--- src/rtl/nios_avalon_st_error_expander.sv ---
// nios_avalon_st_error_expander
//   Avalon-ST pass-through stage that widens the single per-beat error bit
//   into a 6-bit error vector carrying framing and size diagnostics. A
//   two-entry skid (output register + skid register) keeps every output
//   registered and takes out_ready off the in_ready path.
//
//   out_error bits:
//     [0] in_error of this beat
//     [1] sticky OR of in_error over the current packet, this beat included
//     [2] missing SOP (beat arrived while no packet was open)
//     [3] missing EOP (SOP arrived while a packet was still open)
//     [4] oversize (beat count within the packet exceeds MAX_BEATS)
//     [5] bad empty (non-zero empty on a beat that is not EOP)
//
// Ports
//   clk, reset                     clock, synchronous active-high reset
//   in_ready/in_valid/in_data/in_error/in_startofpacket/in_endofpacket/
//   in_empty                       Avalon-ST sink
//   out_ready/out_valid/out_data/out_error/out_startofpacket/
//   out_endofpacket/out_empty      Avalon-ST source
//
// Framing FSM
//   state  | meaning
//   IDLE   | no packet open; the next beat starts a packet
//   IN_PKT | packet open; waiting for EOP
module nios_avalon_st_error_expander #(
  parameter int MAX_BEATS = 256
) (
  input  logic        clk,
  input  logic        reset,
  output logic        in_ready,
  input  logic        in_valid,
  input  logic [31:0] in_data,
  input  logic        in_error,
  input  logic        in_startofpacket,
  input  logic        in_endofpacket,
  input  logic [1:0]  in_empty,
  input  logic        out_ready,
  output logic        out_valid,
  output logic [31:0] out_data,
  output logic [5:0]  out_error,
  output logic        out_startofpacket,
  output logic        out_endofpacket,
  output logic [1:0]  out_empty
);

  typedef enum logic {IDLE, IN_PKT} state_t;

  localparam logic [15:0] MAX_B = 16'(MAX_BEATS);

  // Stored beat layout: {error[5:0], sop, eop, empty[1:0], data[31:0]}
  localparam int BW = 42;

  state_t          state, state_next;
  logic [15:0]     count, count_next;
  logic            sticky, sticky_next;
  logic [5:0]      err_new;
  logic            pkt_start;

  logic            accept;
  logic            load_out;
  logic            skid_valid, skid_valid_next;
  logic [BW-1:0]   in_beat, out_beat, skid_beat;

  assign accept   = in_valid && in_ready;
  // Output register may take a new beat when empty or draining this cycle.
  assign load_out = !out_valid || out_ready;

  // Framing, counter and sticky evaluation; only accepted beats move state.
  always_comb begin
    state_next  = state;
    count_next  = count;
    sticky_next = sticky;
    err_new     = '0;
    pkt_start   = (state == IDLE) || in_startofpacket;
    if (accept) begin
      if (pkt_start) begin
        count_next  = 16'd1;
        sticky_next = in_error;
      end else begin
        count_next  = (count == 16'hFFFF) ? count : count + 16'd1;
        sticky_next = sticky | in_error;
      end
      err_new[0] = in_error;
      err_new[1] = sticky_next;
      err_new[2] = (state == IDLE) && !in_startofpacket;
      err_new[3] = (state == IN_PKT) && in_startofpacket;
      err_new[4] = count_next > MAX_B;
      err_new[5] = (in_empty != 2'd0) && !in_endofpacket;
      // Every start/continue case collapses to: EOP closes, otherwise open.
      state_next = in_endofpacket ? IDLE : IN_PKT;
    end
  end

  always_ff @(posedge clk) begin
    if (reset) begin
      state  <= IDLE;
      count  <= '0;
      sticky <= 1'b0;
    end else begin
      state  <= state_next;
      count  <= count_next;
      sticky <= sticky_next;
    end
  end

  assign in_beat = {err_new, in_startofpacket, in_endofpacket, in_empty, in_data};

  // Skid never holds a beat across a cycle where the output register loads,
  // because in_ready is low whenever the skid is occupied.
  assign skid_valid_next = load_out ? 1'b0 : (skid_valid | accept);

  always_ff @(posedge clk) begin
    if (reset) begin
      out_valid  <= 1'b0;
      out_beat   <= '0;
      skid_valid <= 1'b0;
      skid_beat  <= '0;
      in_ready   <= 1'b0;
    end else begin
      if (load_out) begin
        if (skid_valid) begin
          out_beat  <= skid_beat;
          out_valid <= 1'b1;
        end else if (accept) begin
          out_beat  <= in_beat;
          out_valid <= 1'b1;
        end else begin
          out_valid <= 1'b0;
        end
      end else if (accept) begin
        skid_beat <= in_beat;
      end
      skid_valid <= skid_valid_next;
      in_ready   <= !skid_valid_next;
    end
  end

  assign out_error         = out_beat[41:36];
  assign out_startofpacket = out_beat[35];
  assign out_endofpacket   = out_beat[34];
  assign out_empty         = out_beat[33:32];
  assign out_data          = out_beat[31:0];

endmodule

--- config.mk ---
export PLATFORM = ihp-sg13g2
export DESIGN_NAME = nios_avalon_st_error_expander
export DESIGN_NICKNAME = d
export VERILOG_FILES = /design/src/rtl/nios_avalon_st_error_expander.sv
export SDC_FILE = /design/constraint.sdc
export NUM_CORES = 1
export LEC_CHECK = 0
export ABC_AREA = 1
export BUFFER_PORTS_ARGS = -buffer_cell sg13g2_buf_4
export CAP_MARGIN = 15
export CELL_PAD_IN_SITES_DETAIL_PLACEMENT = 1
export CELL_PAD_IN_SITES_GLOBAL_PLACEMENT = 1
export CORE_ASPECT_RATIO = 1.25
export CORE_MARGIN = 22
export CORE_UTILIZATION = 43
export CTS_BUF_LIST = sg13g2_buf_8
export DETAILED_ROUTE_END_ITERATION = 8
export PLACE_DENSITY_LB_ADDON = 0.1
export SYNTH_ARGS = -nofsm -noshare
export SYNTH_HDL_FRONTEND = slang
export SYNTH_SLANG_ARGS = --single-unit
export TNS_END_PERCENT = 100
--- constraint.sdc ---
create_clock -name clk -period 2.35 [get_ports clk]
set_clock_uncertainty 0.15 [all_clocks]
set_input_delay 0.235 -clock clk [delete_from_list [all_inputs] [get_ports clk]]
set_output_delay 0.235 -clock clk [all_outputs]
set_load 0.05 [all_outputs]
==> run_results.csv, run 1 <==
group,metric,value,unit
status,status,"finished with violations",
status,violations,"fanout limit",
routing,route.vias.total,4558,
timing,holdWs,0.03466,ns
yosys,netlist_area,0.009495,mm²
yosys,netlist-cell-type-count,28,
timing,fin_ws,0.1332,ns
yosys,ys_seq_elements,105,
global_route,top_usage_layer,"Metal2",
timing,fmax,451.1,MHz
routing,postRouteAntennaNets,0,
global_route,metal3_usage,0.09810,
timing,finalSetupViolCount,0,
global_route,grtUsageTotal,0.07120,
clock_network,cts_sinks,105,
critical_path,start_kind,"flop",
pwr,total_power,0.003900,W
yosys,synth_comb_area_leader,"compound AO/OA/AOI/OAI gates",
clock_network,path_clk_slew,0.03,ns
final_layout,drive_gt1_frac,0.1700,
yosys,synthCells,618,
hold_path,min_from,"in_data[24]",
global_route,grt-ovfl-total,0,
run,cap_viol_max_count,0,
routing,drt_iter0_markers,196,
clock_network,clockBufferDepth,2,
critical_path,required,2.31,ns
final_layout,stdcell_count,859,
placed_design,place.gp.congestion,0.4915,
critical_path,rr_worst_depth,17,
floorplanning,rows,43,
critical_path,crit_type,"flop to flop",
pwr,p_leak,563.3,nW
global_route,grt_max_degree,17,
hold_path,whs_endpoint,"skid_beat[24]$_SDFFE_PP0P_",
routing,wl,19.26,mm
yosys,ys.flop_type,"dfrbpq_1",
floorplanning,nWellTaps,0,
floorplanning,die_y,210.1,µm
routing,route.detailed.drc,0,
global_route,grt_pass1_wl,30.79,mm
placed_design,portBuffers,84,
global_route,antenna_found_initial,0,
yosys,synthXorXnorAreaFrac,0.009173,
routing,routedWlPerCell,22.42,µm
yosys,yosys_warnings,1,
floorplanning,initial_utilization,0.4409,
yosys,yosys.area_share.simple,0.1053,
clock_network,insertion_delay,0.23,ns
hold_path,min_path_type,"input pin to flop",
final_layout,n_antenna_cell,0,
yosys,yosysSeqAreaShare,0.5418,
timing,min_period_over_period,0.9433,
floorplanning,die_area,0.03718,mm²
floorplanning,core_area,0.02153,mm²
placed_design,post-dp-hpwl,15.54,mm
clock_network,htree_levels,4,
timing,finalMaxSlewViolations,0,
placed_design,place_inst,824,
timing,fin_crit,2.217,ns
yosys,synth_area_per_cell,15.36,µm²
global_route,metal4_usage,0,
yosys,synthMuxAreaShare,0,
critical_path,reg2reg_to,"out_beat[40]$_SDFFE_PP0P_",
clock_network,cts_buffers,17,
timing,setup_tns,0,ns
global_route,grt_pass1_vias,4832,
placed_design,place_ws,-0.009279,ns
yosys,synth_most_common_cell,"o21ai_1",
timing,fanout_violations,1,
critical_path,rrSetupSlack,0.13,ns
yosys,synth_area_leader_cell,"dfrbpq_1",
pwr,peakVddDrop,0.004304,V
clock_network,cts_tree,"done",
yosys,yosysTopAreaCellShare,0.5418,
routing,viasPerCell,5.306,
final_layout,nets,895,
hold_path,whs_path_depth,3,
final_layout,syn_to_final_growth,27.17,%
critical_path,cp_max_fo,4,
critical_path,r2r-start,"count[0]$_SDFFE_PP0P_",
yosys,synthTopCellsByCount,"o21ai_1, a21oi_1, dfrbpq_1",
final_layout,n_fill_cell,1523,
floorplanning,dieWidth,176.9,µm
yosys,ys_top_cells_by_area,"dfrbpq_1, o21ai_1, a21oi_1",
timing,slew_headroom,0.8602,
timing,tightest_slew,0.3504,ns
routing,dr.pass1.iters,4,
critical_path,end_kind,"flop",
yosys,synth_compound_gate_area_share,0.2438,
critical_path,cp.arrival,2.17,ns
floorplanning,ios,85,
timing,hold_viol_final,0,
clock_network,root_buffer,"buf_8",
pwr,power.density,322.9,mW/mm²
global_route,grtUsagemetal2,0.1978,
## routing by layer
metal | vias up | routed length [µm]
Metal5 | - | 18
Metal2 | 2044 | 11660
Metal3 | 27 | 7450
Metal1 | 2485 | -
Metal4 | 2 | 132
## logic make-up after synthesis
group | after synthesis
other cells | 1
xor+xnor | 6
simple gates | 115
compound gates | 252
flops | 105
buf+inv | 139
## cells in the final DEF (no fill, tap or decap), types with 18 or more instances in the layout
master      n
o21ai_1   136
buf_8      18
nand2_2    19
inv_1      99
buf_4      86
nand2_1    56
a21oi_1   110
dfrbpq_1  103
tiehi     105
buf_1      63
## critical path, stage by stage, from the launching register on
cell	delay, ns
dfrbpq_2	0.20
nand2_2	0.09
nor3_2	0.15
nand4_1	0.21
nor3_2	0.14
nand4_1	0.21
nor3_2	0.17
nand3_1	0.17
buf_2	0.13
nand2_1	0.04
nand2_1	0.08
nand2_2	0.06
nor2b_2	0.04
nand2_2	0.04
nand2_2	0.05
nand3_1	0.05
nand2_2	0.05
a21oi_2	0.07
## repair_timing
item	4_1_cts	5_1_grt
hold buffers	1	0
endpoints found under the setup margin	2	2
gates resized for setup	0	3
hold endpoints to repair	4	0
pin swaps	1	6
setup buffers	2	8
## sequential cells by signal, summed over array words and instances (netlist names)
name and flops:
out_beat 42, skid_beat 42, count 16, in_ready 1
out_valid 1, skid_valid 1, state 1, sticky 1
## how the worst max path moves through the flow
stage | from | end
2_1_floorplan | count[1]$_SDFFE_PP0P_ | out_beat[40]$_SDFFE_PP0P_
3_3_place_gp | count[1]$_SDFFE_PP0P_ | out_beat[40]$_SDFFE_PP0P_
3_5_place_dp | count[1]$_SDFFE_PP0P_ | out_beat[40]$_SDFFE_PP0P_
4_1_cts | count[0]$_SDFFE_PP0P_ | out_beat[40]$_SDFFE_PP0P_
5_1_grt | count[0]$_SDFFE_PP0P_ | out_beat[40]$_SDFFE_PP0P_
6_report | count[0]$_SDFFE_PP0P_ | out_beat[40]$_SDFFE_PP0P_
## power by group
part / switching (W) / internal [W]
combinational: 0.000239 / 0.000136
sequential: 0.0000307 / 0.00251
clock: 0.000444 / 0.000537
total: 0.000713 / 0.00319
## metrics by stage
step           area, µm²  utilization
2_1_floorplan      10250            -
3_3_place_gp       11540       0.5360
3_5_place_dp       11540       0.5360
4_1_cts            12010       0.5578
5_1_grt            12070       0.5608
6_report           12070       0.5608
## area by class of cell
cell class	instances	area (µm²)	share of cell area
sequential	105	5147	0.4263
multi-input combinational	373	3402	0.2817
timing repair buffer	156	1791	0.1483
tie	105	762.0	0.06311
inverter	96	533.4	0.04418
clock buffer	17	401.0	0.03321
clock inverter	7	38.10	0.003156
No activity file was read; power rests on OpenSTA's default activity.
==> run 2: changes to the inputs <==
ABC_AREA = unset   (was 1)
==> run 2 against run 1 <==
Against the previous run: the run still ends with fanout limit unresolved; sequential cell count stayed put; total power is 2.0% lower; utilization hardly changed; sequential share of layout area up 1.8 points; final area down 4.1%; first-iteration DRC count shrank 0.51%; clock-buffer cell count is the same; combinational power fell by 7.2%; register-to-register slack better by 0.46 ns; worst setup slack improved by 0.46 ns; largest power group unchanged.
==> run_results.csv, run 2 <==
group,metric,value,unit
critical_path,rrSetupSlack,0.59,ns
pwr,peakVddDrop,0.005683,V
final_layout,drive_gt1_frac,0.1389,
floorplanning,rows,42,
critical_path,cp_slowest_cell,"nor2_1",
global_route,grt_pass1_vias,4344,
routing,routedWlPerCell,24.11,µm
global_route,grt_pass1_wl,29.26,mm
timing,min_period_over_period,0.7491,
critical_path,path_cells,"nand2_1 -> nor2_1 -> buf_1 -> buf_1 -> nand2_1 -> a21oi_1",
yosys,synthCells,544,
routing,wl,18.40,mm
critical_path,r2r-start,"in_ready$_SDFF_PP0_",
routing,dr.pass1.iters,4,
clock_network,cts_resized,0,
clock_network,cts_buffers,17,
floorplanning,die_y,206.9,µm
routing,postRouteAntennaNets,0,
final_layout,nets,799,
clock_network,root_buffer,"buf_8",
timing,hold_viol_final,0,
floorplanning,dieWidth,174.3,µm
global_route,antenna_found_initial,0,
yosys,ys.flop_type,"dfrbpq_1",
pwr,power.density,330.1,mW/mm²
final_layout,fin_area,0.01158,mm²
clock_network,path_clk_slew,0.03,ns
floorplanning,ios,85,
routing,viasPerCell,5.311,
timing,fin_crit,1.760,ns
placed_design,post-dp-hpwl,15.06,mm
floorplanning,nWellTaps,0,
critical_path,crit_type,"flop to flop",
final_layout,syn_to_final_growth,26.92,%
timing,slew_headroom,0.8458,
timing,finalMaxSlewViolations,0,
run,cap_viol_max_count,0,
floorplanning,initial_utilization,0.4419,
clock_network,cts_tree,"done",
global_route,grt-ovfl-total,0,
floorplanning,core_area,0.02065,mm²
yosys,yosysTopAreaCellShare,0.5636,
critical_path,startpoint,"in_ready$_SDFF_PP0_",
final_layout,n_antenna_cell,0,
placed_design,portBuffers,84,
critical_path,rr_worst_depth,6,
floorplanning,die_area,0.03606,mm²
placed_design,post_dp_cell_area,0.01114,mm²
timing,tightest_slew,0.3866,ns
yosys,ys_seq_elements,105,
yosys,synth_area_leader_cell,"dfrbpq_1",
clock_network,insertion_delay,0.23,ns
routing,drt_iter0_markers,195,
clock_network,cts_sinks,105,
yosys,synthTopCellsByCount,"dfrbpq_1, nor2_1, nand2_1",
final_layout,fin_util,0.5609,
critical_path,cp_max_fo,8,
final_layout,largest_registers,"out_beat: 42 flops, skid_beat: 42 flops, count: 16 flops",
timing,fin_ws,0.5897,ns
yosys,ys_top_cells_by_area,"dfrbpq_1, mux2_1, nor2_1",
critical_path,end_kind,"flop",
status,status,"finished with violations",
timing,fmax,568.1,MHz
clock_network,htree_levels,4,
placed_design,place_ws,0.5147,ns
hold_path,min_path_type,"input pin to flop",
placed_design,place.gp.congestion,0.5452,
global_route,grtUsageTotal,0.07148,
yosys,synth_most_common_cell,"dfrbpq_1",
global_route,grt_max_degree,17,
critical_path,reg2reg_to,"skid_beat[23]$_SDFFE_PP0P_",
routing,route.detailed.drc,0,
yosys,netlist-cell-type-count,23,
clock_network,clockBufferDepth,2,
critical_path,required,2.30,ns
clock_network,ctsHoldBuffers,0,
critical_path,crit_path_end,"skid_beat[23]$_SDFFE_PP0P_",
critical_path,cp.arrival,1.71,ns
yosys,yosys_warnings,1,
critical_path,start_kind,"flop",
critical_path,slowest_delay,0.35,ns
routing,route.vias.total,4052,
timing,grt_setup_unrepaired,"no",
yosys,synth_area_per_cell,16.78,µm²
timing,fanout_violations,1,
final_layout,mostFrequentLayoutCells,"dfrbpq_1, tiehi, nor2_1",
timing,finalSetupViolCount,0,
yosys,yosysSeqAreaShare,0.5636,
yosys,netlist_area,0.009126,mm²
timing,setup_tns,0,ns
clock_network,cts_setup_buffers,0,
pwr,p_leak,549.6,nW
status,violations,"fanout limit",
run 2: cell types whose count changed in the layout (fill, tap and decap cells not counted), moves of 8 or more:
cell     delta
nand2_1    +32
nor2b_1     +8
nor3_1     +51
inv_1      -85
o21ai_1   -125
a21oi_1    -49
nand2_2    -19
nor2_1     +76
mux2_1     +37
buf_1      -15
run 2: layout make-up:
type	instances	area, µm²
fillers	1405	9068
flip-flops and latches	105	5144
multi-input cells	388	3614
repair buffers	134	1586
tie cells	105	762.0
clock buffers	17	401.0
clock inverters	7	38.10
inverters	7	38.10
run 2: layer usage:
| metal | wire [µm] | part of all wire | track usage |
|---|---|---|---|
| Metal4 | 60 | 0.0033 | 0 |
| Metal3 | 7376 | 0.40 | 0.1025 |
| Metal5 | 0 | 0 | 0 |
| Metal2 | 10960 | 0.60 | 0.1957 |
run 2: logic make-up after synthesis:
kind of cell    Yosys count  share of synthesized area
compound gates           78                    0.08072
mux                      37                    0.07356
other cells               1                  0.0007952
flops                   105                     0.5636
simple gates            273                     0.2417
buf+inv                  50                    0.03956
run 2: worst min path at each step:
stage,slack [ns],from,cells after the start,to
5_1_grt,0.01,in_data[21],3,skid_beat[21]$_SDFFE_PP0P_
6_report,0.03,in_data[24],3,skid_beat[24]$_SDFFE_PP0P_
4_1_cts,0.01,in_data[13],3,skid_beat[13]$_SDFFE_PP0P_
3_5_place_dp,0.14,skid_beat[24]$_SDFFE_PP0P_,2,skid_beat[24]$_SDFFE_PP0P_
3_3_place_gp,0.14,skid_beat[9]$_SDFFE_PP0P_,2,skid_beat[9]$_SDFFE_PP0P_
2_1_floorplan,0.13,skid_beat[0]$_SDFFE_PP0P_,2,skid_beat[0]$_SDFFE_PP0P_
run 2: stage by stage:
| step | power [W] | cells | hold WS [ns] |
|---|---|---|---|
| 2_1_floorplan | 0.002738 | 648 | 0.1277 |
| 3_3_place_gp | 0.002884 | 739 | 0.1352 |
| 3_5_place_dp | 0.002892 | 739 | 0.1419 |
| 4_1_cts | 0.003858 | 763 | 0.01477 |
| 5_1_grt | 0.003951 | 763 | 0.01048 |
| 6_report | 0.003823 | 763 | 0.02691 |
run 2: where the power goes:
| part | switching [W] | total (W) | internal [W] |
|---|---|---|---|
| registers | 0.0000244 | 0.00252 | 0.00249 |
| clock network | 0.000423 | 0.000960 | 0.000536 |
| logic | 0.000211 | 0.000348 | 0.000137 |
run 2: worst max-delay path: cells and delay by family (launching register included):
family | cells | cell delay, ns
buf+inv | 2 | 0.47
compound gates | 1 | 0.07
simple gates | 3 | 0.70
flops | 1 | 0.23
==> run 3: changes to the inputs <==
ABC_AREA = 1   (was unset)
CORE_UTILIZATION = 41   (was 43)
clock period = 1.4 ns   (was 2.35 ns; I/O delays follow)
==> run 3 against run 2 <==
Against the previous run: the flow finishes with violations (fanout limit, setup timing); total power rose by 74%; sequential share of layout area fell by 6.1 points; final cell count rose by 25%.
==> run_results.csv, run 3 (synthesis results as in run 1) <==
group,metric,value,unit
final_layout,drive_gt1_frac,0.2059,
timing,fanout_violations,1,
clock_network,cts_tree,"done",
critical_path,r2r-start,"count[1]$_SDFFE_PP0P_",
floorplanning,nWellTaps,0,
placed_design,place.gp.congestion,0.5253,
placed_design,post_dp_cell_area,0.01217,mm²
clock_network,cts_sinks,105,
floorplanning,ios,85,
clock_network,root_buffer,"buf_8",
critical_path,required,1.36,ns
pwr,power_frac_clock,0.244,
final_layout,fin_area,0.01345,mm²
timing,finalSetupViolCount,18,
timing,grt_setup_unrepaired,"yes",
hold_path,whs_endpoint,"out_beat[39]$_SDFFE_PP0P_",
clock_network,insertion_delay,0.23,ns
floorplanning,initial_utilization,0.4203,
global_route,grt-ovfl-total,0,
routing,wl,21.04,mm
routing,metal2_length,12.57,mm
placed_design,place_inst,881,
clock_network,path_clk_slew,0.03,ns
pwr,p_leak,558.3,nW
routing,postRouteAntennaNets,0,
floorplanning,rows,44,
final_layout,nets,988,
placed_design,post-dp-hpwl,16.41,mm
routing,route.detailed.drc,0,
status,status,"finished with violations",
timing,fin_ws,-0.4827,ns
pwr,switchingPower,0.001208,W
final_layout,mostFrequentLayoutCells,"o21ai_1, tiehi, a21oi_1",
pwr,peakVddDrop,0.01282,V
pwr,power.density,494.6,mW/mm²
global_route,grtUsagemetal2,0.2098,
hold_path,min_from,"in_startofpacket",
pwr,seqPwrFrac,0.642,
critical_path,rr_worst_depth,16,
final_layout,n_antenna_cell,0,
floorplanning,die_y,214.1,µm
critical_path,start_kind,"flop",
critical_path,rrSetupSlack,-0.48,ns
pwr,swShare,0.1816,
clock_network,cts_buffers,17,
global_route,metal4_usage,0.0005933,
critical_path,cp.arrival,1.84,ns
floorplanning,core_area,0.02259,mm²
global_route,grt_pass1_wl,33.51,mm
timing,slew_headroom,0.9168,
timing,hold_viol_final,0,
pwr,internal_power,0.005444,W
final_layout,fin_util,0.5953,
clock_network,clockBufferDepth,2,
critical_path,end_kind,"flop",
routing,route.metal4.wl,348,µm
routing,route.metal3.wl,8.121,mm
critical_path,reg2reg_to,"out_beat[40]$_SDFFE_PP0P_",
timing,min_period_over_period,1.345,
global_route,antenna_found_initial,0,
hold_path,min_path_type,"input pin to flop",
timing,holdWs,0.03676,ns
placed_design,portBuffers,84,
floorplanning,dieWidth,180.1,µm
routing,drt_iter0_markers,243,
timing,finalMaxSlewViolations,0,
final_layout,syn_to_final_growth,41.66,%
final_layout,n_fill_cell,1571,
timing,tightest_slew,0.2086,ns
global_route,top_usage_layer,"Metal2",
routing,route.vias.total,4918,
routing,dr.pass1.iters,4,
clock_network,htree_levels,4,
status,violations,"fanout limit, setup timing",
floorplanning,die_area,0.03857,mm²
global_route,grtUsageTotal,0.07463,
global_route,metal3_usage,0.1025,
pwr,power_frac_comb,0.114,
routing,viasPerCell,5.166,
critical_path,crit_type,"flop to flop",
timing,setup_tns,-5.559,ns
routing,routedWlPerCell,22.10,µm
final_layout,layout_commonest_cell,"o21ai_1",
run,cap_viol_max_count,0,
critical_path,cp_max_fo,3,
global_route,grt_pass1_vias,5248,
timing,fmax,531.1,MHz
final_layout,largest_registers,"out_beat: 42 flops, skid_beat: 42 flops, count: 16 flops",
global_route,grt_max_degree,17,
final_layout,stdcell_count,952,
hold_path,whs_path_depth,5,
timing,fin_crit,1.883,ns
run 3: cell count changes in the layout (fill, tap and decap cells not counted), sizes merged, moves of 13 or more:
cell,delta
a21oi,+52
buf,+74
dlygate4sd3,+41
inv,+89
mux2,-37
nand2,-13
nor2,-73
nor3,-47
o21ai,+125
run 3: final cells by class:
type	instances	area, µm²	area share
inverters	96	535.2	0.03980
clock inverters	7	38.10	0.002833
tie cells	105	762.0	0.05666
clock buffers	17	401.0	0.02981
repair buffers	249	3084	0.2293
multi-input cells	373	3476	0.2585
flip-flops and latches	105	5153	0.3831
run 3: layer usage:
metal,up-vias,share of wire
Metal1,2669,-
Metal2,2198,0.60
Metal3,51,0.39
Metal4,0,0.017
Metal5,-,0
run 3: power by group through the flow:
stage	clock network, W	registers [W]	logic [W]
2_1_floorplan	0	0.00444	0.000242
3_3_place_gp	0	0.00430	0.000662
3_5_place_dp	0	0.00431	0.000676
4_1_cts	0.00169	0.00427	0.000754
5_1_grt	0.00179	0.00428	0.000828
6_report	0.00162	0.00427	0.000760
run 3: worst max-delay path by stage:
stage / start / endpoint / depth (start not counted)
floorplan: count[1]$_SDFFE_PP0P_ / out_beat[40]$_SDFFE_PP0P_ / 17
global placement: count[2]$_SDFFE_PP0P_ / out_beat[40]$_SDFFE_PP0P_ / 17
detailed placement: count[2]$_SDFFE_PP0P_ / out_beat[40]$_SDFFE_PP0P_ / 17
CTS: count[2]$_SDFFE_PP0P_ / out_beat[40]$_SDFFE_PP0P_ / 18
global route: count[2]$_SDFFE_PP0P_ / out_beat[40]$_SDFFE_PP0P_ / 18
finish: count[1]$_SDFFE_PP0P_ / out_beat[40]$_SDFFE_PP0P_ / 16
run 3: stage by stage:
| stage | total power, W | worst slack (ns) |
|---|---|---|
| after floorplan | 0.004682 | -0.5176 |
| after global placement | 0.004967 | -0.4362 |
| after detailed placement | 0.004985 | -0.5288 |
| after CTS | 0.006710 | -0.4736 |
| after global routing | 0.006894 | -0.5901 |
| final | 0.006652 | -0.4827 |
run 3: what timing repair did:
action / 4_1_cts / 5_1_grt
endpoints found under the setup margin: 23 / 29
resized for setup: 15 / 14
hold endpoints to repair: 43 / 1
setup buffers: 9 / 3
hold buffers: 40 / 1
pin swaps: 2 / 5
run 3: worst max-delay path, cell delays in order (launching register included):
cell      delay (ns)
dfrbpq_2        0.19
nand2_2         0.06
nor3_2          0.09
nand4_1         0.10
buf_2           0.11
nor3_2          0.09
nand4_1         0.15
nor3_2          0.11
buf_1           0.12
nand2_2         0.07
nor2_2          0.10
o21ai_1         0.13
nand2_1         0.07
nor3_2          0.05
nand3_1         0.06
nand2_2         0.06
a21oi_2         0.06
